### src/rtl/xillybus_mem_port_if.sv
// Host (xillybus_core user_*_mem_*) and application-side signals of xillybus_mem_port.
// slave: the memory port itself; master: the core/application driving it.
interface xillybus_mem_port_if #(
   parameter int unsigned DATA_W = 8,
   parameter int unsigned ADDR_W = 5
);
   logic [ADDR_W-1:0] user_mem_addr_w;
   logic              user_mem_addr_update_w;
   logic              user_w_mem_wren_w;
   logic [DATA_W-1:0] user_w_mem_data_w;
   logic              user_w_mem_open_w;
   logic              user_w_mem_full_w;
   logic              user_r_mem_rden_w;
   logic [DATA_W-1:0] user_r_mem_data_w;
   logic              user_r_mem_empty_w;
   logic              user_r_mem_eof_w;
   logic              user_r_mem_open_w;
   logic              app_en;
   logic              app_we;
   logic [ADDR_W-1:0] app_addr;
   logic [DATA_W-1:0] app_wdata;
   logic [DATA_W-1:0] app_rdata;
   logic              app_dirty;
   logic              app_dirty_clr;
   logic              app_collision;
   logic [1:0]        err_flags;
   logic              err_clr;

   modport slave (
      input  user_mem_addr_w, user_mem_addr_update_w,
      input  user_w_mem_wren_w, user_w_mem_data_w, user_w_mem_open_w,
      output user_w_mem_full_w,
      input  user_r_mem_rden_w, user_r_mem_open_w,
      output user_r_mem_data_w, user_r_mem_empty_w, user_r_mem_eof_w,
      input  app_en, app_we, app_addr, app_wdata, app_dirty_clr, err_clr,
      output app_rdata, app_dirty, app_collision, err_flags
   );

   modport master (
      output user_mem_addr_w, user_mem_addr_update_w,
      output user_w_mem_wren_w, user_w_mem_data_w, user_w_mem_open_w,
      input  user_w_mem_full_w,
      output user_r_mem_rden_w, user_r_mem_open_w,
      input  user_r_mem_data_w, user_r_mem_empty_w, user_r_mem_eof_w,
      output app_en, app_we, app_addr, app_wdata, app_dirty_clr, err_clr,
      input  app_rdata, app_dirty, app_collision, err_flags
   );
endinterface

### src/rtl/xillybus_mem_port.sv
// xillybus_mem_port: host-seekable memory stream with a second application port,
// wrap or end-of-file addressing, write-collision reporting, sticky error flags and a
// host-write dirty flag. Single clock domain (bus_clk_w).
module xillybus_mem_port #(
   parameter int unsigned DATA_W = 8,
   parameter int unsigned ADDR_W = 5,
   parameter int unsigned DEPTH  = 32,
   parameter int unsigned WRAP   = 1
) (
   input logic                bus_clk_w,
   input logic                bus_rst_w,
   xillybus_mem_port_if.slave bus
);

   localparam logic [ADDR_W:0] LP_DEPTH = DEPTH[ADDR_W:0];
   localparam logic [ADDR_W:0] LP_ONE   = {{ADDR_W{1'b0}}, 1'b1};
   localparam logic [ADDR_W:0] LP_LAST  = LP_DEPTH - LP_ONE;
   // Where the pointer lands past the last word or after an out-of-range seek
   localparam logic [ADDR_W:0] LP_PARK  = (WRAP != 0) ? '0 : LP_DEPTH;

   logic [DATA_W-1:0] r_mem [DEPTH];
   logic [ADDR_W:0]   r_ptr;
   logic [DATA_W-1:0] r_rdata;
   logic [DATA_W-1:0] r_app_rdata;
   logic              r_dirty;
   logic              r_coll;
   logic [1:0]        r_err;
   logic [1:0]        r_open;

   logic [ADDR_W:0]   w_ptr_nxt;
   logic [ADDR_W:0]   w_addr_ext;
   logic              w_seek_bad;
   logic [ADDR_W:0]   w_seek_tgt;
   logic              w_open_rise;
   logic [ADDR_W:0]   w_ea;
   logic [ADDR_W-1:0] w_ea_idx;
   logic              w_ea_ok;
   logic [ADDR_W:0]   w_ea_inc;
   logic              w_wr_acc;
   logic              w_rd_acc;
   logic              w_app_ok;
   logic              w_app_wr;
   logic              w_app_rd;
   logic              w_coll;
   logic [1:0]        w_err_new;
   logic              w_at_end;

   assign w_addr_ext  = {1'b0, bus.user_mem_addr_w};
   assign w_seek_bad  = bus.user_mem_addr_update_w && (w_addr_ext >= LP_DEPTH);
   assign w_seek_tgt  = w_seek_bad ? LP_PARK : w_addr_ext;
   assign w_open_rise = |({bus.user_r_mem_open_w, bus.user_w_mem_open_w} & ~r_open);

   // A seek bypasses the pointer; a fresh open acts as a seek to 0 unless a real seek is present
   assign w_ea     = bus.user_mem_addr_update_w ? w_seek_tgt : (w_open_rise ? '0 : r_ptr);
   assign w_ea_idx = w_ea[ADDR_W-1:0];
   assign w_ea_ok  = (w_ea < LP_DEPTH);
   assign w_ea_inc = (w_ea == LP_LAST) ? LP_PARK : (w_ea + LP_ONE);

   // Full/empty are judged at the effective address so a same-cycle seek takes effect
   assign w_wr_acc = bus.user_w_mem_wren_w && w_ea_ok;
   assign w_rd_acc = bus.user_r_mem_rden_w && w_ea_ok;

   assign w_app_ok = ({1'b0, bus.app_addr} < LP_DEPTH);
   assign w_app_wr = bus.app_en && bus.app_we && w_app_ok;
   assign w_app_rd = bus.app_en && !bus.app_we;
   assign w_coll   = w_app_wr && w_wr_acc && ({1'b0, bus.app_addr} == w_ea);

   assign w_err_new = {bus.user_r_mem_rden_w && !w_ea_ok,
                       w_seek_bad || (bus.user_w_mem_wren_w && !w_ea_ok)};

   assign w_at_end = (WRAP == 0) && (r_ptr == LP_DEPTH);

   assign bus.user_w_mem_full_w  = w_at_end;
   assign bus.user_r_mem_empty_w = w_at_end;
   assign bus.user_r_mem_eof_w   = w_at_end;
   assign bus.user_r_mem_data_w  = r_rdata;
   assign bus.app_rdata          = r_app_rdata;
   assign bus.app_dirty          = r_dirty;
   assign bus.app_collision      = r_coll;
   assign bus.err_flags          = r_err;

   // Next pointer: advance after an accepted access, else seek, else rewind on open
   always_comb begin
      w_ptr_nxt = r_ptr;
      if (w_wr_acc || w_rd_acc) begin
         w_ptr_nxt = w_ea_inc;
      end else if (bus.user_mem_addr_update_w) begin
         w_ptr_nxt = w_seek_tgt;
      end else if (w_open_rise) begin
         w_ptr_nxt = '0;
      end
   end

   // Pointer, read data, and status flags
   always_ff @(posedge bus_clk_w or posedge bus_rst_w) begin
      if (bus_rst_w) begin
         r_ptr       <= '0;
         r_rdata     <= '0;
         r_app_rdata <= '0;
         r_dirty     <= 1'b0;
         r_coll      <= 1'b0;
         r_err       <= 2'b00;
         r_open      <= 2'b00;
      end else begin
         r_ptr  <= w_ptr_nxt;
         r_open <= {bus.user_r_mem_open_w, bus.user_w_mem_open_w};
         // Both reads sample the array before this edge's writes land: read-before-write
         if (w_rd_acc) begin
            r_rdata <= r_mem[w_ea_idx];
         end
         if (w_app_rd) begin
            r_app_rdata <= w_app_ok ? r_mem[bus.app_addr] : '0;
         end
         r_coll  <= w_coll;
         r_dirty <= w_wr_acc || (r_dirty && !bus.app_dirty_clr);
         r_err   <= (bus.err_clr ? 2'b00 : r_err) | w_err_new;
      end
   end

   // Storage array, not reset; the host wins a same-address write collision
   always_ff @(posedge bus_clk_w) begin
      if (w_wr_acc) begin
         r_mem[w_ea_idx] <= bus.user_w_mem_data_w;
      end
      if (w_app_wr && !w_coll) begin
         r_mem[bus.app_addr] <= bus.app_wdata;
      end
   end

endmodule

### src/flat_wrapper.sv
// flat-port wrapper written by rule: the top's interface ports become plain ports
module xillybus_mem_port_flat 
#(
   parameter int unsigned DATA_W = 8,
   parameter int unsigned ADDR_W = 5,
   parameter int unsigned DEPTH  = 32,
   parameter int unsigned WRAP   = 1
)
  (bus_clk_w, bus_rst_w, bus_user_mem_addr_w, bus_user_mem_addr_update_w, bus_user_w_mem_wren_w, bus_user_w_mem_data_w, bus_user_w_mem_open_w, bus_user_w_mem_full_w, bus_user_r_mem_rden_w, bus_user_r_mem_open_w, bus_user_r_mem_data_w, bus_user_r_mem_empty_w, bus_user_r_mem_eof_w, bus_app_en, bus_app_we, bus_app_addr, bus_app_wdata, bus_app_dirty_clr, bus_err_clr, bus_app_rdata, bus_app_dirty, bus_app_collision, bus_err_flags);
  xillybus_mem_port_if #(.DATA_W(DATA_W), .ADDR_W(ADDR_W)) bus_i ();
  input logic bus_clk_w;
  input logic bus_rst_w;
  input wire logic [$bits(bus_i.user_mem_addr_w)-1:0] bus_user_mem_addr_w;
  input wire logic [$bits(bus_i.user_mem_addr_update_w)-1:0] bus_user_mem_addr_update_w;
  input wire logic [$bits(bus_i.user_w_mem_wren_w)-1:0] bus_user_w_mem_wren_w;
  input wire logic [$bits(bus_i.user_w_mem_data_w)-1:0] bus_user_w_mem_data_w;
  input wire logic [$bits(bus_i.user_w_mem_open_w)-1:0] bus_user_w_mem_open_w;
  output wire logic [$bits(bus_i.user_w_mem_full_w)-1:0] bus_user_w_mem_full_w;
  input wire logic [$bits(bus_i.user_r_mem_rden_w)-1:0] bus_user_r_mem_rden_w;
  input wire logic [$bits(bus_i.user_r_mem_open_w)-1:0] bus_user_r_mem_open_w;
  output wire logic [$bits(bus_i.user_r_mem_data_w)-1:0] bus_user_r_mem_data_w;
  output wire logic [$bits(bus_i.user_r_mem_empty_w)-1:0] bus_user_r_mem_empty_w;
  output wire logic [$bits(bus_i.user_r_mem_eof_w)-1:0] bus_user_r_mem_eof_w;
  input wire logic [$bits(bus_i.app_en)-1:0] bus_app_en;
  input wire logic [$bits(bus_i.app_we)-1:0] bus_app_we;
  input wire logic [$bits(bus_i.app_addr)-1:0] bus_app_addr;
  input wire logic [$bits(bus_i.app_wdata)-1:0] bus_app_wdata;
  input wire logic [$bits(bus_i.app_dirty_clr)-1:0] bus_app_dirty_clr;
  input wire logic [$bits(bus_i.err_clr)-1:0] bus_err_clr;
  output wire logic [$bits(bus_i.app_rdata)-1:0] bus_app_rdata;
  output wire logic [$bits(bus_i.app_dirty)-1:0] bus_app_dirty;
  output wire logic [$bits(bus_i.app_collision)-1:0] bus_app_collision;
  output wire logic [$bits(bus_i.err_flags)-1:0] bus_err_flags;
  assign bus_i.user_mem_addr_w = bus_user_mem_addr_w;
  assign bus_i.user_mem_addr_update_w = bus_user_mem_addr_update_w;
  assign bus_i.user_w_mem_wren_w = bus_user_w_mem_wren_w;
  assign bus_i.user_w_mem_data_w = bus_user_w_mem_data_w;
  assign bus_i.user_w_mem_open_w = bus_user_w_mem_open_w;
  assign bus_user_w_mem_full_w = bus_i.user_w_mem_full_w;
  assign bus_i.user_r_mem_rden_w = bus_user_r_mem_rden_w;
  assign bus_i.user_r_mem_open_w = bus_user_r_mem_open_w;
  assign bus_user_r_mem_data_w = bus_i.user_r_mem_data_w;
  assign bus_user_r_mem_empty_w = bus_i.user_r_mem_empty_w;
  assign bus_user_r_mem_eof_w = bus_i.user_r_mem_eof_w;
  assign bus_i.app_en = bus_app_en;
  assign bus_i.app_we = bus_app_we;
  assign bus_i.app_addr = bus_app_addr;
  assign bus_i.app_wdata = bus_app_wdata;
  assign bus_i.app_dirty_clr = bus_app_dirty_clr;
  assign bus_i.err_clr = bus_err_clr;
  assign bus_app_rdata = bus_i.app_rdata;
  assign bus_app_dirty = bus_i.app_dirty;
  assign bus_app_collision = bus_i.app_collision;
  assign bus_err_flags = bus_i.err_flags;
  xillybus_mem_port #(.DATA_W(DATA_W), .ADDR_W(ADDR_W), .DEPTH(DEPTH), .WRAP(WRAP)) u_core (.bus_clk_w(bus_clk_w), .bus_rst_w(bus_rst_w), .bus(bus_i));
endmodule
### config.mk
export PLATFORM = asap7
export DESIGN_NAME = xillybus_mem_port_flat
export DESIGN_NICKNAME = d
export VERILOG_FILES = /design/src/rtl/xillybus_mem_port_if.sv /design/src/rtl/xillybus_mem_port.sv /design/src/flat_wrapper.sv
export SDC_FILE = /design/constraint.sdc
export NUM_CORES = 1
export LEC_CHECK = 0
export ABC_AREA = 1
export BUFFER_PORTS_ARGS = -buffer_cell BUFx2_ASAP7_75t_R
export CAP_MARGIN = 20
export CORE_MARGIN = 0.75
export CORE_UTILIZATION = 40
export CORNER = WC
export DETAILED_ROUTE_END_ITERATION = 8
export PLACE_DENSITY = 0.67
export SYNTH_ARGS = -nofsm -noshare
export SYNTH_HDL_FRONTEND = slang
export SYNTH_SLANG_ARGS = --single-unit
### constraint.sdc
# times in ps, capacitances in fF
create_clock -name bus_clk_w -period 850 [get_ports bus_clk_w]
set_input_delay 42.5 -clock bus_clk_w [delete_from_list [all_inputs] [get_ports bus_clk_w]]
set_output_delay 42.5 -clock bus_clk_w [all_outputs]
set_load 5 [all_outputs]
# --- Word level (Yosys, flattened, before mapping) ---
# Memory sizes are Yosys's and may differ from the RTL's. A register that Yosys moved wholly into a read port is not among the register bits.
# Cells that the tools add are included.
totals:
  ff_bits: 12
  ramBits: 256
  input_bits: 37
  output_inout_bits: 23
  memories: 1
classes:
  add_sub_neg: 1
  magnitude_cmp: 2
  eq_ne: 2
  muxes: 10
  bitwise: 3
  n_reduce_logical: 19
mem_list:
  columns: ["name", "words", "word_bits", "rd", "rd_clocked_by_memory_dff", "wr", "line", "rtl"]
  rows:
  - ["u_core.r_mem", 32, 8, 2, 2, 2, "xillybus_mem_port.sv:21", "logic [DATA_W-1:0] r_mem [DEPTH];"]
op_table:
  columns: ["operator", "n"]
  rows:
  - ["2-to-1 mux 6 bit", 4]
  - ["logical AND 1 bit", 11]
  - ["adder 6 x 1 -> 6 bit (second input constant)", 1]
  - ["== test 5 x 6 -> 1 bit", 1]
  - ["== test 6 x 5 -> 1 bit (second input constant)", 1]
  - [">= comparator 5 x 6 -> 1 bit (second input constant)", 1]
  - ["< comparator 6 bit (second input constant)", 1]
  - ["2-to-1 mux 5 bit", 1]
  - ["logical NOT 1 bit", 4]
  - ["2-to-1 mux 1 bit", 4]
  - ["logical OR 1 bit", 3]
  - ["AND 2 bit", 1]
  - ["2-to-1 mux 2 bit", 1]
  - ["NOT 2 bit", 1]
  - ["OR 2 bit", 1]
  - ["OR reduction 2 bit", 1]

# --- Longest topological paths before layout ---
# Gate-level depths: netlist of run 1.
logic_depth:
  word_depth: 13
  ltp_mapped: 14

# --- Worst setup path after synthesis of run 1 ---
# OpenSTA, ideal clock, no wires.
synth_timing:
  kind: "register to register"
  start: "reg u_core.r_open[1]"
  end: "reg u_core.r_rdata[7] (netlist: u_core.bus.user_r_mem_data_w[7]), read port of u_core.r_mem"
  arrival_ps: 525.4
  t_required_ps: 812.4
  slack_ps: 287.0
  stages_incl_launch_ff: 13
  cell_sequence: "DFFASRHQNx1 > NAND2x2 > NAND2x2 > OAI21x1 > INVx2 > NOR2x1 > INVx1 > BUFx2 > OAI21x1 > OAI21x1 > NAND2x1 > NOR2x1 > AOI21x1"
synth_via:
  elab_chain_cells: 7
synth_lines:
  columns: ["element", "line", "rtl"]
  rows:
  - ["start, declared", "xillybus_mem_port.sv:28", "logic [1:0] r_open;"]
  - ["start signal, assigned", "xillybus_mem_port.sv:106", "r_open <= {bus.user_r_mem_open_w, bus.user_w_mem_open_w};"]
  - ["NOT 2 bit *", "xillybus_mem_port.sv:51", "assign w_open_rise = |({bus.user_r_mem_open_w, bus.user_w_mem_open_w} & ~r_open);"]
  - ["AND 2 bit *", "xillybus_mem_port.sv:51", null]
  - ["OR reduction 2 bit *", "xillybus_mem_port.sv:51", null]
  - ["2-to-1 mux 6 bit * (2 in a row)", "xillybus_mem_port.sv:54", "assign w_ea = bus.user_mem_addr_update_w ? w_seek_tgt : (w_open_rise ? '0 : r_ptr);"]
  - ["< comparator 6 bit", "xillybus_mem_port.sv:56", "assign w_ea_ok = (w_ea < LP_DEPTH);"]
  - ["logical AND 1 bit", "xillybus_mem_port.sv:61", "assign w_rd_acc = bus.user_r_mem_rden_w && w_ea_ok;"]
  - ["end, declared", "xillybus_mem_port.sv:23", "logic [DATA_W-1:0] r_rdata;"]
# Mark *: on every way between the ends. The rest lies on a longest branch, timed or not.

==> qor.yml, run 1 <==
pwr:
  powerDensity_nw_per_um2: 3490
  ir_drop_uv: 1450
  p_leak_nw: 4010
timing:
  slew_viol_final: 0
  rsz0062_at_grt: "no"
  slew_headroom_pct: 20.0
  fmax_mhz: 1320
  setup_slack_ps: 90.7
  hold_viol: 0
  fin_skew_ps: 13.6
  fin_crit_sh_pct: 89.3
  tns_ps: 0
  min_period_ps: 759
  tightestPinTransition_ps: 256
  setup-violations-final: 0
worst_hold_path:
  min_to: "u_core.r_mem[17][0]$_DFFE_PP_"
  min_from: "bus_app_wdata[0]"
  hold_class: "input port to flop"
  whs_path_depth: 5
synthesis:
  yosysUniqueCellTypes: 35
  synth_area_um2: 374
  synth_cells: 3249
  syn_area_per_cell_um2: 0.115
  ys_seq_elements: 284
  synth_warnings: 1
  synth_area_leader_cell: "NAND2x1"
  ys_seq_area_share_pct: 22.8
  synth_area_leaders: "NAND2x1 28%, DFFHQNx1 20%, NAND3x1 11%"
  netlist.area_leader.share_pct: 28.2
critical_path:
  worstPathRequired_ps: 965
  cp_slowest_cell: "OAI21x1"
  endpoint_kind: "flop"
  cpPeakStageDelay_ps: 103
  crit_chain: "NAND2x2 -> NAND2x2 -> OAI21x1 -> XOR2x2 -> NAND2x1 -> NOR2x1 -> AOI21x1 -> BUFx6f -> BUFx2 -> NAND3x1 -> NAND2x1 -> NAND2x1"
  rrSetupSlack_ps: 91
  critPathBufInv: 2
  r2r-end: "u_core.r_mem[25][2]$_DFFE_PP_"
  crit_top_cell: "NAND2x1"
  critical-path-top-delay-family: "compound AO/OA/AOI/OAI gates"
  arrival_ps: 875
  critPathMaxFanout: 37
  cp-start-kind: "flop"
  path_class: "flop to flop"
  r2r_cells: 12
  r2r_start: "u_core.r_open[1]$_DFF_PP0_"
layout:
  layout-drive-gt1-share_pct: 11.9
  finalNetCount: 3259
  nFillCells: 4734
  num_antenna_cells: 0
  area_growth_pct: 2.07
floorplan:
  core_um2: 933
  die_w_um: 32.1
  die_y_um: 32.1
  ios: 60
  die_area_um2: 1030
  num_rows: 113
  start_util_pct: 40.1
drt:
  dr_wl_m3_mm: 5.00
  wl_m2_mm: 3.89
  wirelength_mm: 10.4
  drtIter0Drc: 484
  post_drt_wl_per_cell_um: 2.96
  drt_pass1_iterations: 4
  vias: 27600
  routed_via_density: 7.85
  drc: 0
  ant_nets: 0
  wl_m4_mm: 1.30
global_route:
  grt_pass1_wl_mm: 14.9
  grt_use_total_pct: 11.8
  grt_overflow: 0
  grt_max_degree: 73
  grt_pass1_vias: 23700
cts:
  post-cts-setup-buffer-count: 0
  cts_root_buffer: "BUFx8"
  clockBufferDepth: 3
  clk_latency_ps: 130
  cts_tree: "done"
  clock_sink_count: 284
  htreeDepth: 1
  numCtsBuffers: 19
  post_cts_resized: 0
  clk_pin_slew_ps: 25
placed_design:
  io_buffer_count: 56
  post-place-ws_ps: 120
  place.gp.congestion: 0.630
  hpwl_mm: 7.23
outcome:
  outcome: "completed"
flow_run:
  maxCapViolations: 0
[placed cells by master (no fill, tap or decap), types with 16 or more instances in the layout]
cell type,instances
OA21x2,51
TIEHIx1,28
OR2x2,18
NOR2x1,58
AO21x1,16
OAI22x1,19
BUFx16f,16
OAI21x1,335
NAND3x1,248
INVx1,330
AOI221x1,18
NOR3x1,16
DFFHQNx1,256
AND2x2,75
NAND2x1,1207
AO22x1,126
DFFASRHQNx1,28
BUFx2,156
AND3x1,28
AOI21x1,119
[cells by family (layout without fill, tap and decap cells)]
group / Yosys count / in the layout / share of synthesized area (%)
xor gates and xnor gates: 10 / 10 / 0.429
other: 2 / 31 / 0.0234
buffers and inverters: 600 / 556 / 10.2
AOI/OAI and AO/OA: 697 / 697 / 22.6
and+or+nand+nor: 1656 / 1656 / 43.9
DFF: 284 / 284 / 22.8
[per-layer routing]
layer	global-route usage [%]	up-vias	part of all wire (%)
M4	2.69	161	13
M3	23.6	1905	48
M2	29.4	15300	37
M7	0	-	0
M6	0	0	0
M5	1.60	2	2.0
M1	-	10300	-
[worst max-delay path by stage]
stage / depth (start not counted) / slack, ps / endpoint / startpoint
2_1_floorplan: 12 / 287 / u_core.bus.user_r_mem_data_w[7]$_DFFE_PP0P_ / u_core.r_open[1]$_DFF_PP0_
3_3_place_gp: 12 / 122 / u_core.bus.user_r_mem_data_w[5]$_DFFE_PP0P_ / u_core.r_open[1]$_DFF_PP0_
3_5_place_dp: 12 / 120 / u_core.bus.user_r_mem_data_w[5]$_DFFE_PP0P_ / u_core.r_open[1]$_DFF_PP0_
4_1_cts: 12 / 114 / u_core.bus.user_r_mem_data_w[5]$_DFFE_PP0P_ / u_core.r_open[1]$_DFF_PP0_
5_1_grt: 12 / 86 / u_core.bus.user_r_mem_data_w[5]$_DFFE_PP0P_ / u_core.r_open[1]$_DFF_PP0_
6_report: 12 / 91 / u_core.r_mem[25][2]$_DFFE_PP_ / u_core.r_open[1]$_DFF_PP0_
[repair_timing]
| item | in CTS | in global routing |
|---|---|---|
| hold endpoints to repair | 47 | 0 |
| hold buffers | 44 | 0 |
| endpoints found under the setup margin | 0 | 0 |
[state kept, by name (all words and copies together), names as in the netlist]
signal	cells
u_core.r_ptr	6
u_core.r_open	2
u_core.bus.user_r_mem_data_w	8
u_core.r_mem	256
u_core.bus.app_collision	1
u_core.bus.err_flags	2
u_core.bus.app_rdata	8
u_core.bus.app_dirty	1
[area by class of cell]
type	instances	area, um2	share of cell area [%]
inverters	344	15.4	4.04
multi-input cells	2363	251	65.6
flip-flops and latches	284	85.3	22.3
tie cells	31	1.36	0.355
clock buffers	30	6.87	1.80
well taps	283	8.25	2.16
clock inverters	3	0.219	0.0572
repair buffers	179	14.1	3.68
[metrics by stage]
step	util, %	instances	power, mW	area (um2)	hold WS, ps
floorplan	-	3278	0.999	376	23.6
detailed placement	39.9	3440	1.08	372	56.0
CTS	41.0	3517	1.33	382	5.93
global placement	39.9	3440	1.08	372	55.7
finish	41.0	3517	1.33	382	6.62
global route	41.0	3517	1.37	382	5.44
[power breakdown]
| part | internal, mW | switching [mW] | total (mW) |
|---|---|---|---|
| Combinational | 0.193 | 0.352 | 0.547 |
| Clock | 0.130 | 0.119 | 0.249 |
| Sequential | 0.494 | 0.0419 | 0.537 |
[worst min-delay path, cell delays in order]
cell,delay [ps]
BUFx2,23
BUFx2,32
BUFx2,32
AOI21x1,16
NAND2x1,11
[cells in the mapped netlist (all sizes together)]
master and number:
AOI21 119, NAND3 248, AO21 16, DFFHQN 256, NOR3 16, AOI22 5
OR2 18, AOI221 18, OA21 51, NAND2 1211, AO221 4, AND3 28
DFFASRHQN 28, AND2 75, OAI22 19, INV 344, AO22 126, BUF 256
OR4 1, TIELO 1, XOR2 10, TIEHI 1, OAI21 335, NOR2 59
AOI211 4
No activity file was read; power rests on OpenSTA's default activity.
==> run 2: changes to the inputs <==
--- a/config.mk
+++ b/config.mk
@@ -9,10 +9,10 @@
 export BUFFER_PORTS_ARGS = -buffer_cell BUFx2_ASAP7_75t_R
 export CAP_MARGIN = 20
 export CORE_MARGIN = 0.75
-export CORE_UTILIZATION = 40
+export CORE_UTILIZATION = 31
 export CORNER = WC
 export DETAILED_ROUTE_END_ITERATION = 8
-export PLACE_DENSITY = 0.67
+export PLACE_DENSITY = 0.58
 export SYNTH_ARGS = -nofsm -noshare
 export SYNTH_HDL_FRONTEND = slang
 export SYNTH_SLANG_ARGS = --single-unit
==> run 2 against run 1 <==
  * Hold slack better by 4.4 ps
  * Sequential power hardly changed
  * Register-to-register slack better by 18 ps
==> qor.yml, run 2 (synthesis gave the netlist of run 1 again) <==
drt:
  post_drt_wl_per_cell_um: 3.08  # was 2.96 um
  ant_nets: 0  # unchanged
  drt_pass1_iterations: 4  # unchanged
  routed_via_density: 7.84  # was 7.85
  vias: 27800  # was 27600
  drtIter0Drc: 424  # was 484
  drc: 0  # unchanged
  wirelength_mm: 10.9  # was 10.4 mm
floorplan:
  die_area_um2: 1310  # was 1030 um2
  die_w_um: 36.2  # was 32.1 um
  start_util_pct: 31.2  # was 40.1%
  num_rows: 128  # was 113
  core_um2: 1200  # was 933 um2
  ios: 60  # unchanged
  die_y_um: 36.2  # was 32.1 um
timing:
  rsz0062_at_grt: "no"  # unchanged
  slew_viol_final: 0  # unchanged
  fin_skew_ps: 12.4  # was 13.6 ps
  tns_ps: 0  # unchanged
  hold_viol: 0  # unchanged
  fin_crit_sh_pct: 87.2  # was 89.3%
  fmax_mhz: 1350  # was 1320 MHz
  min_period_ps: 741  # was 759 ps
  setup-violations-final: 0  # unchanged
  slew_headroom_pct: 16.2  # was 20.0%
  tightestPinTransition_ps: 268  # was 256 ps
layout:
  largest_register_ffs: 256  # unchanged
  nFillCells: 5680  # was 4734
  layout-drive-gt1-share_pct: 11.5  # was 11.9%
  num_antenna_cells: 0  # unchanged
  regMostFlops: "u_core.r_mem"  # unchanged
  area_growth_pct: 2.29  # was 2.07%
  final_cell_mix: "1207 x NAND2x1, 335 x OAI21x1, 331 x INVx1"  # was 1207 x NAND2x1, 335 x OAI21x1, 330 x INVx1
  finalNetCount: 3248  # was 3259
  final_common_cell: "NAND2x1"  # unchanged
cts:
  clock_sink_count: 284  # unchanged
  post-cts-setup-buffer-count: 0  # unchanged
  cts_tree: "done"  # unchanged
  clockBufferDepth: 3  # unchanged
  clk_latency_ps: 131  # was 130 ps
  numCtsBuffers: 19  # unchanged
  clk_pin_slew_ps: 21  # was 25 ps
  postCtsHoldBufs: 43  # was 44
  post_cts_resized: 0  # unchanged
  htreeDepth: 1  # unchanged
  cts_root_buffer: "BUFx8"  # unchanged
flow_run:
  maxCapViolations: 0  # unchanged
global_route:
  grt_overflow: 0  # unchanged
  grt_util_m3_pct: 19.3  # was 23.6%
  grt_use_total_pct: 9.70  # was 11.8%
  top_usage_layer: "M2"  # unchanged
  use_m4_pct: 1.77  # was 2.69%
  use_m2_pct: 24.6  # was 29.4%
  grt_pass1_wl_mm: 15.4  # was 14.9 mm
  grt_max_degree: 73  # unchanged
  grt_pass1_vias: 23400  # was 23700
critical_path:
  endpoint_kind: "flop"  # unchanged
  arrival_ps: 857  # was 875 ps
  r2r_cells: 12  # unchanged
  worstPathRequired_ps: 967  # was 965 ps
  critPathMaxFanout: 46  # was 37
  rrSetupSlack_ps: 109  # was 91 ps
  cp-start-kind: "flop"  # unchanged
  path_class: "flop to flop"  # unchanged
  r2r_start: "u_core.r_open[1]$_DFF_PP0_"  # unchanged
  r2r-end: "u_core.r_mem[2][1]$_DFFE_PP_"  # was u_core.r_mem[25][2]$_DFFE_PP_
pwr:
  clkPwrFrac_pct: 19.0  # was 18.7%
  p_sw_mw: 0.514  # was 0.512 mW
  powerDensity_nw_per_um2: 3490  # about the same
  total_power_mw: 1.34  # was 1.33 mW
  p_leak_nw: 4020  # was 4010 nW
  sw_frac_of_total_pct: 38.4  # about the same
  seq_power_share_pct: 40.0  # was 40.3%
  ir_drop_uv: 1770  # was 1450 uV
  internal_power_mw: 0.819  # was 0.817 mW
  p_comb_share_pct: 41.0  # was 41.1%
worst_hold_path:
  hold_class: "input port to flop"  # unchanged
  whs_path_depth: 3  # was 5
  min_to: "u_core.r_ptr[5]$_DFF_PP0_"  # was u_core.r_mem[17][0]$_DFFE_PP_
  min_from: "bus_user_mem_addr_update_w"  # was bus_app_wdata[0]
placed_design:
  io_buffer_count: 56  # unchanged
  place.gp.congestion: 0.617  # was 0.630
  hpwl_mm: 7.55  # was 7.23 mm
outcome:
  outcome: "completed"  # unchanged
[run 2: worst max path at each step]
stage	endpoint	depth (start not counted)	from	slack, ps
finish	u_core.r_mem[2][1]$_DFFE_PP_	12	u_core.r_open[1]$_DFF_PP0_	109
global route	u_core.r_mem[2][1]$_DFFE_PP_	12	u_core.r_open[1]$_DFF_PP0_	90
CTS	u_core.r_mem[2][1]$_DFFE_PP_	12	u_core.r_open[1]$_DFF_PP0_	120
detailed placement	u_core.r_mem[2][1]$_DFFE_PP_	12	u_core.r_open[1]$_DFF_PP0_	132
global placement	u_core.r_mem[2][1]$_DFFE_PP_	12	u_core.r_open[1]$_DFF_PP0_	135
floorplan	u_core.bus.user_r_mem_data_w[7]$_DFFE_PP0P_	12	u_core.r_open[1]$_DFF_PP0_	287
[run 2: per-layer routing]
metal / part of all wire, % / wire length, um
M3: 48 / 5190
M4: 9.2 / 1010
M6: 0 / 0
M7: 0 / 0
M2: 41 / 4500
M5: 2.1 / 228
[run 2: power by group through the flow]
stage / clock network (mW) / logic [mW] / registers [mW]
floorplan: 0 / 0.459 / 0.540
global placement: 0 / 0.538 / 0.545
detailed placement: 0 / 0.539 / 0.545
CTS: 0.254 / 0.545 / 0.535
global route: 0.263 / 0.573 / 0.539
finish: 0.254 / 0.548 / 0.535
[run 2: final cells by class]
| cell class | count | area [um2] | share of cell area, % |
|---|---|---|---|
| clock buffers | 29 | 6.97 | 1.82 |
| clock inverters | 3 | 0.219 | 0.0571 |
| inverters | 344 | 15.4 | 4.03 |
| multi-input cells | 2363 | 251 | 65.5 |
| flip-flops and latches | 284 | 85.3 | 22.3 |
| well taps | 321 | 9.36 | 2.44 |
| tie cells | 31 | 1.36 | 0.354 |
| repair buffers | 168 | 13.7 | 3.57 |
[run 2: worst max-delay path: stages (launching register included)]
cell and delay (ps):
DFFASRHQNx1 99, NAND2x2 36, NAND2x2 34, OAI21x1 98, XOR2x2 72, NAND2x1 22
NOR2x1 19, AOI21x1 34, BUFx6f 81, BUFx2 118, NAND3x1 29, NAND2x1 32
NAND2x1 18
[run 2: per-stage QoR]
| step | worst slack [ps] | hold slack [ps] | cell area, um2 | std cells | util [%] |
|---|---|---|---|---|---|
| 2_1_floorplan | 287 | 23.6 | 376 | 3278 | - |
| 3_3_place_gp | 135 | 55.8 | 373 | 3468 | 31.0 |
| 5_1_grt | 90.4 | 6.69 | 383 | 3543 | 31.9 |
| 3_5_place_dp | 132 | 55.1 | 373 | 3468 | 31.0 |
| 4_1_cts | 120 | 2.18 | 383 | 3543 | 31.9 |
| 6_report | 109 | 11.0 | 383 | 3543 | 31.9 |
==> run 3: changes to the inputs <==
--- a/config.mk
+++ b/config.mk
@@ -5,14 +5,15 @@
 export SDC_FILE = /design/constraint.sdc
 export NUM_CORES = 1
 export LEC_CHECK = 0
-export ABC_AREA = 1
 export BUFFER_PORTS_ARGS = -buffer_cell BUFx2_ASAP7_75t_R
 export CAP_MARGIN = 20
+export CORE_ASPECT_RATIO = 0.5
 export CORE_MARGIN = 0.75
 export CORE_UTILIZATION = 31
 export CORNER = WC
 export DETAILED_ROUTE_END_ITERATION = 8
 export PLACE_DENSITY = 0.58
+export REMOVE_ABC_BUFFERS = 1
 export SYNTH_ARGS = -nofsm -noshare
 export SYNTH_HDL_FRONTEND = slang
 export SYNTH_SLANG_ARGS = --single-unit
==> run 3 against run 2 <==
  * Highest routed layer is now M6
  * Die area decreased by 19%
  * Area after synthesis decreased by 20%
  * Critical path depth decreased by 4
  * Critical endpoint is now u_core.r_mem[19][5]$_DFFE_PP_
==> qor.yml, run 3 <==
outcome:
  outcome: "completed"  # unchanged
drt:
  drt_pass1_iterations: 4  # unchanged
  drtIter0Drc: 671  # was 424
  ant_nets: 0  # unchanged
  routed_via_density: 9.16  # was 7.84
  vias: 25200  # was 27800
  wirelength_mm: 9.93  # was 10.9 mm
  post_drt_wl_per_cell_um: 3.60  # was 3.08 um
  drc: 0  # unchanged
timing:
  hold_viol: 0  # unchanged
  setup-violations-final: 0  # unchanged
  fin_skew_ps: 10.7  # was 12.4 ps
  rsz0062_at_grt: "no"  # unchanged
  min_period_ps: 692  # was 741 ps
  tightestPinTransition_ps: 284  # was 268 ps
  slew_headroom_pct: 11.4  # was 16.2%
  fin_crit_sh_pct: 81.4  # was 87.2%
  fmax_mhz: 1450  # was 1350 MHz
  slew_viol_final: 0  # unchanged
  tns_ps: 0  # unchanged
synthesis:
  synth_fa_ha_area_share_pct: 0  # unchanged
  ys.flop_type: "DFFHQNx1"  # unchanged
  synth_area_um2: 300  # was 374 um2
  ys_seq_elements: 284  # unchanged
  synthTopCellsByCount: "412 x AO21x1, 327 x OA21x2, 256 x DFFHQNx1"  # was 1207 x NAND2x1, 339 x INVx1, 335 x OAI21x1
  netlist.area_leader.share_pct: 24.8  # was 28.2%
  synthArstFlopShare_pct: 9.86  # unchanged
  yosysUniqueCellTypes: 36  # was 35
  synth_area_leader_cell: "DFFHQNx1"  # was NAND2x1
  synth_most_common_cell: "AO21x1"  # was NAND2x1
  synth_area_leaders: "DFFHQNx1 25%, AO21x1 12%, OA21x2 11%"  # was NAND2x1 28%, DFFHQNx1 20%, NAND3x1 11%
  synth_cells: 2615  # was 3249
  synth_warnings: 1  # unchanged
  yosys.area_share.xor_xnor_pct: 0.539  # was 0.429%
  synth_comb_area_leader: "compound AO/OA/AOI/OAI gates"  # was simple AND/OR/NAND/NOR gates
  synth-compound-area-share_pct: 34.6  # was 22.6%
  syn_area_per_cell_um2: 0.115  # about the same
  ys_seq_area_share_pct: 28.4  # was 22.8%
  synth-simple-area-share_pct: 26.9  # was 43.9%
floorplan:
  die_w_um: 45.5  # was 36.2 um
  ios: 60  # unchanged
  num_rows: 81  # was 128
  die_y_um: 23.5  # was 36.2 um
  start_util_pct: 31.2  # about the same
  core_um2: 962  # was 1200 um2
  die_area_um2: 1070  # was 1310 um2
layout:
  finalNetCount: 2577  # was 3248
  final_cell_mix: "407 x AO21x1, 327 x OA21x2, 256 x DFFHQNx1"  # was 1207 x NAND2x1, 335 x OAI21x1, 331 x INVx1
  largest_register_ffs: 256  # unchanged
  area_growth_pct: 2.07  # was 2.29%
  final_common_cell: "AO21x1"  # was NAND2x1
  regMostFlops: "u_core.r_mem"  # unchanged
  post-route-util_pct: 31.9  # about the same
  layout-drive-gt1-share_pct: 33.2  # was 11.5%
  num_antenna_cells: 0  # unchanged
critical_path:
  path_class: "flop to flop"  # unchanged
  arrival_ps: 789  # was 857 ps
  worstPathRequired_ps: 948  # was 967 ps
  critPathMaxFanout: 27  # was 46
  cp-start-kind: "flop"  # unchanged
  endpoint_kind: "flop"  # unchanged
cts:
  clk_pin_slew_ps: 21  # about the same
  cts_tree: "done"  # unchanged
  clock_sink_count: 284  # unchanged
  clk_latency_ps: 111  # was 131 ps
  htreeDepth: 1  # unchanged
  post-cts-setup-buffer-count: 0  # unchanged
  cts_root_buffer: "BUFx16f"  # was BUFx8
  numCtsBuffers: 18  # was 19
  clockBufferDepth: 3  # unchanged
global_route:
  grt_pass1_vias: 20500  # was 23400
  grt_use_total_pct: 10.7  # was 9.70%
  grt_pass1_wl_mm: 13.8  # was 15.4 mm
  grt_max_degree: 94  # was 73
  grt_overflow: 0  # unchanged
pwr:
  ir_drop_uv: 2360  # was 1770 uV
  powerDensity_nw_per_um2: 5050  # was 3490 nW/um2
  p_leak_nw: 3480  # was 4020 nW
placed_design:
  place.gp.congestion: 0.608  # was 0.617
  io_buffer_count: 56  # unchanged
  hpwl_mm: 6.54  # was 7.55 mm
worst_hold_path:
  hold_class: "input port to asynchronous set/reset pin"  # was input port to flop
flow_run:
  maxCapViolations: 0  # unchanged
[run 3: path summary, 6_finish.rpt]
path / from / cells after the start / slack (ps) / to
max reg2reg: u_core.r_open[1]$_DFF_PP0_ / 8 / 158 / u_core.r_mem[19][5]$_DFFE_PP_
max: u_core.r_open[1]$_DFF_PP0_ / 8 / 158 / u_core.r_mem[19][5]$_DFFE_PP_
min reg2reg: u_core.bus.app_dirty$_DFF_PP0_ / 2 / 103 / u_core.bus.app_dirty$_DFF_PP0_
max in group asynchronous: bus_rst_w / 5 / 693 / u_core.bus.app_rdata[2]$_DFFE_PP0P_
min in group bus_clk_w: bus_app_wdata[3] / 2 / 15 / u_core.r_mem[26][3]$_DFFE_PP_
min: bus_rst_w / 4 / 14 / u_core.bus.app_rdata[3]$_DFFE_PP0P_
[run 3: cells by family (layout without fill, tap and decap cells)]
logic type	after synthesis	in the layout
AO/OA/AOI/OAI	1012	1012
AND/OR/NAND/NOR	888	888
buffers and inverters	419	327
flip-flops	284	284
XOR/XNOR	10	10
other	2	31
[run 3: cell type report]
class / instances / area [um2]
Clock buffer: 29 / 9.30
Clock inverter: 3 / 0.204
Sequential cell: 284 / 85.3
Inverter: 157 / 6.93
Multi-Input combinational cell: 1910 / 187
Tap cell: 203 / 5.92
Timing Repair Buffer: 138 / 11.0
Fill cell: 4357 / 656
Tie cell: 31 / 1.36
[run 3: metal layers]
| metal | vias up | global-route usage (%) | routed length (um) |
|---|---|---|---|
| M1 | 8843 | - | - |
| M2 | 14200 | 26.5 | 3860 |
| M3 | 2018 | 20.6 | 4560 |
| M4 | 179 | 3.60 | 1300 |
| M5 | 6 | 1.33 | 198 |
| M6 | 0 | 0 | 7 |
| M7 | - | 0 | 0 |
[run 3: repair_timing]
item | 4_1_cts | 5_1_grt
setup endpoints to repair | 0 | 0
hold buffers | 17 | 0
endpoints found under the hold margin | 17 | 0
gates resized for setup | 0 | 0
[run 3: report_power, final]
group          total (mW)  internal (mW)  switching [mW]
Combinational       0.601          0.351           0.248
Sequential          0.635          0.511           0.124
Clock               0.311          0.190           0.121
[run 3: critical path: stages (launching register included)]
cell and delay [ps]:
DFFASRHQNx1 90, AOI221x1 84, AOI22x1 77, XNOR2x1 48, AND4x1 68, AO21x2 93
BUFx5 88, NOR2x2 55, OA21x2 46
[run 3: metrics by stage]
stage / hold slack [ps] / instance area [um2] / instances / total power, mW / setup slack (ps)
2_1_floorplan: 23.6 / 280 / 2382 / 1.13 / -319
3_3_place_gp: 54.9 / 296 / 2706 / 1.23 / 188
3_5_place_dp: 54.4 / 296 / 2706 / 1.23 / 183
4_1_cts: 7.06 / 307 / 2755 / 1.54 / 178
5_1_grt: 10.2 / 307 / 2755 / 1.59 / 142
6_report: 14.2 / 307 / 2755 / 1.55 / 158
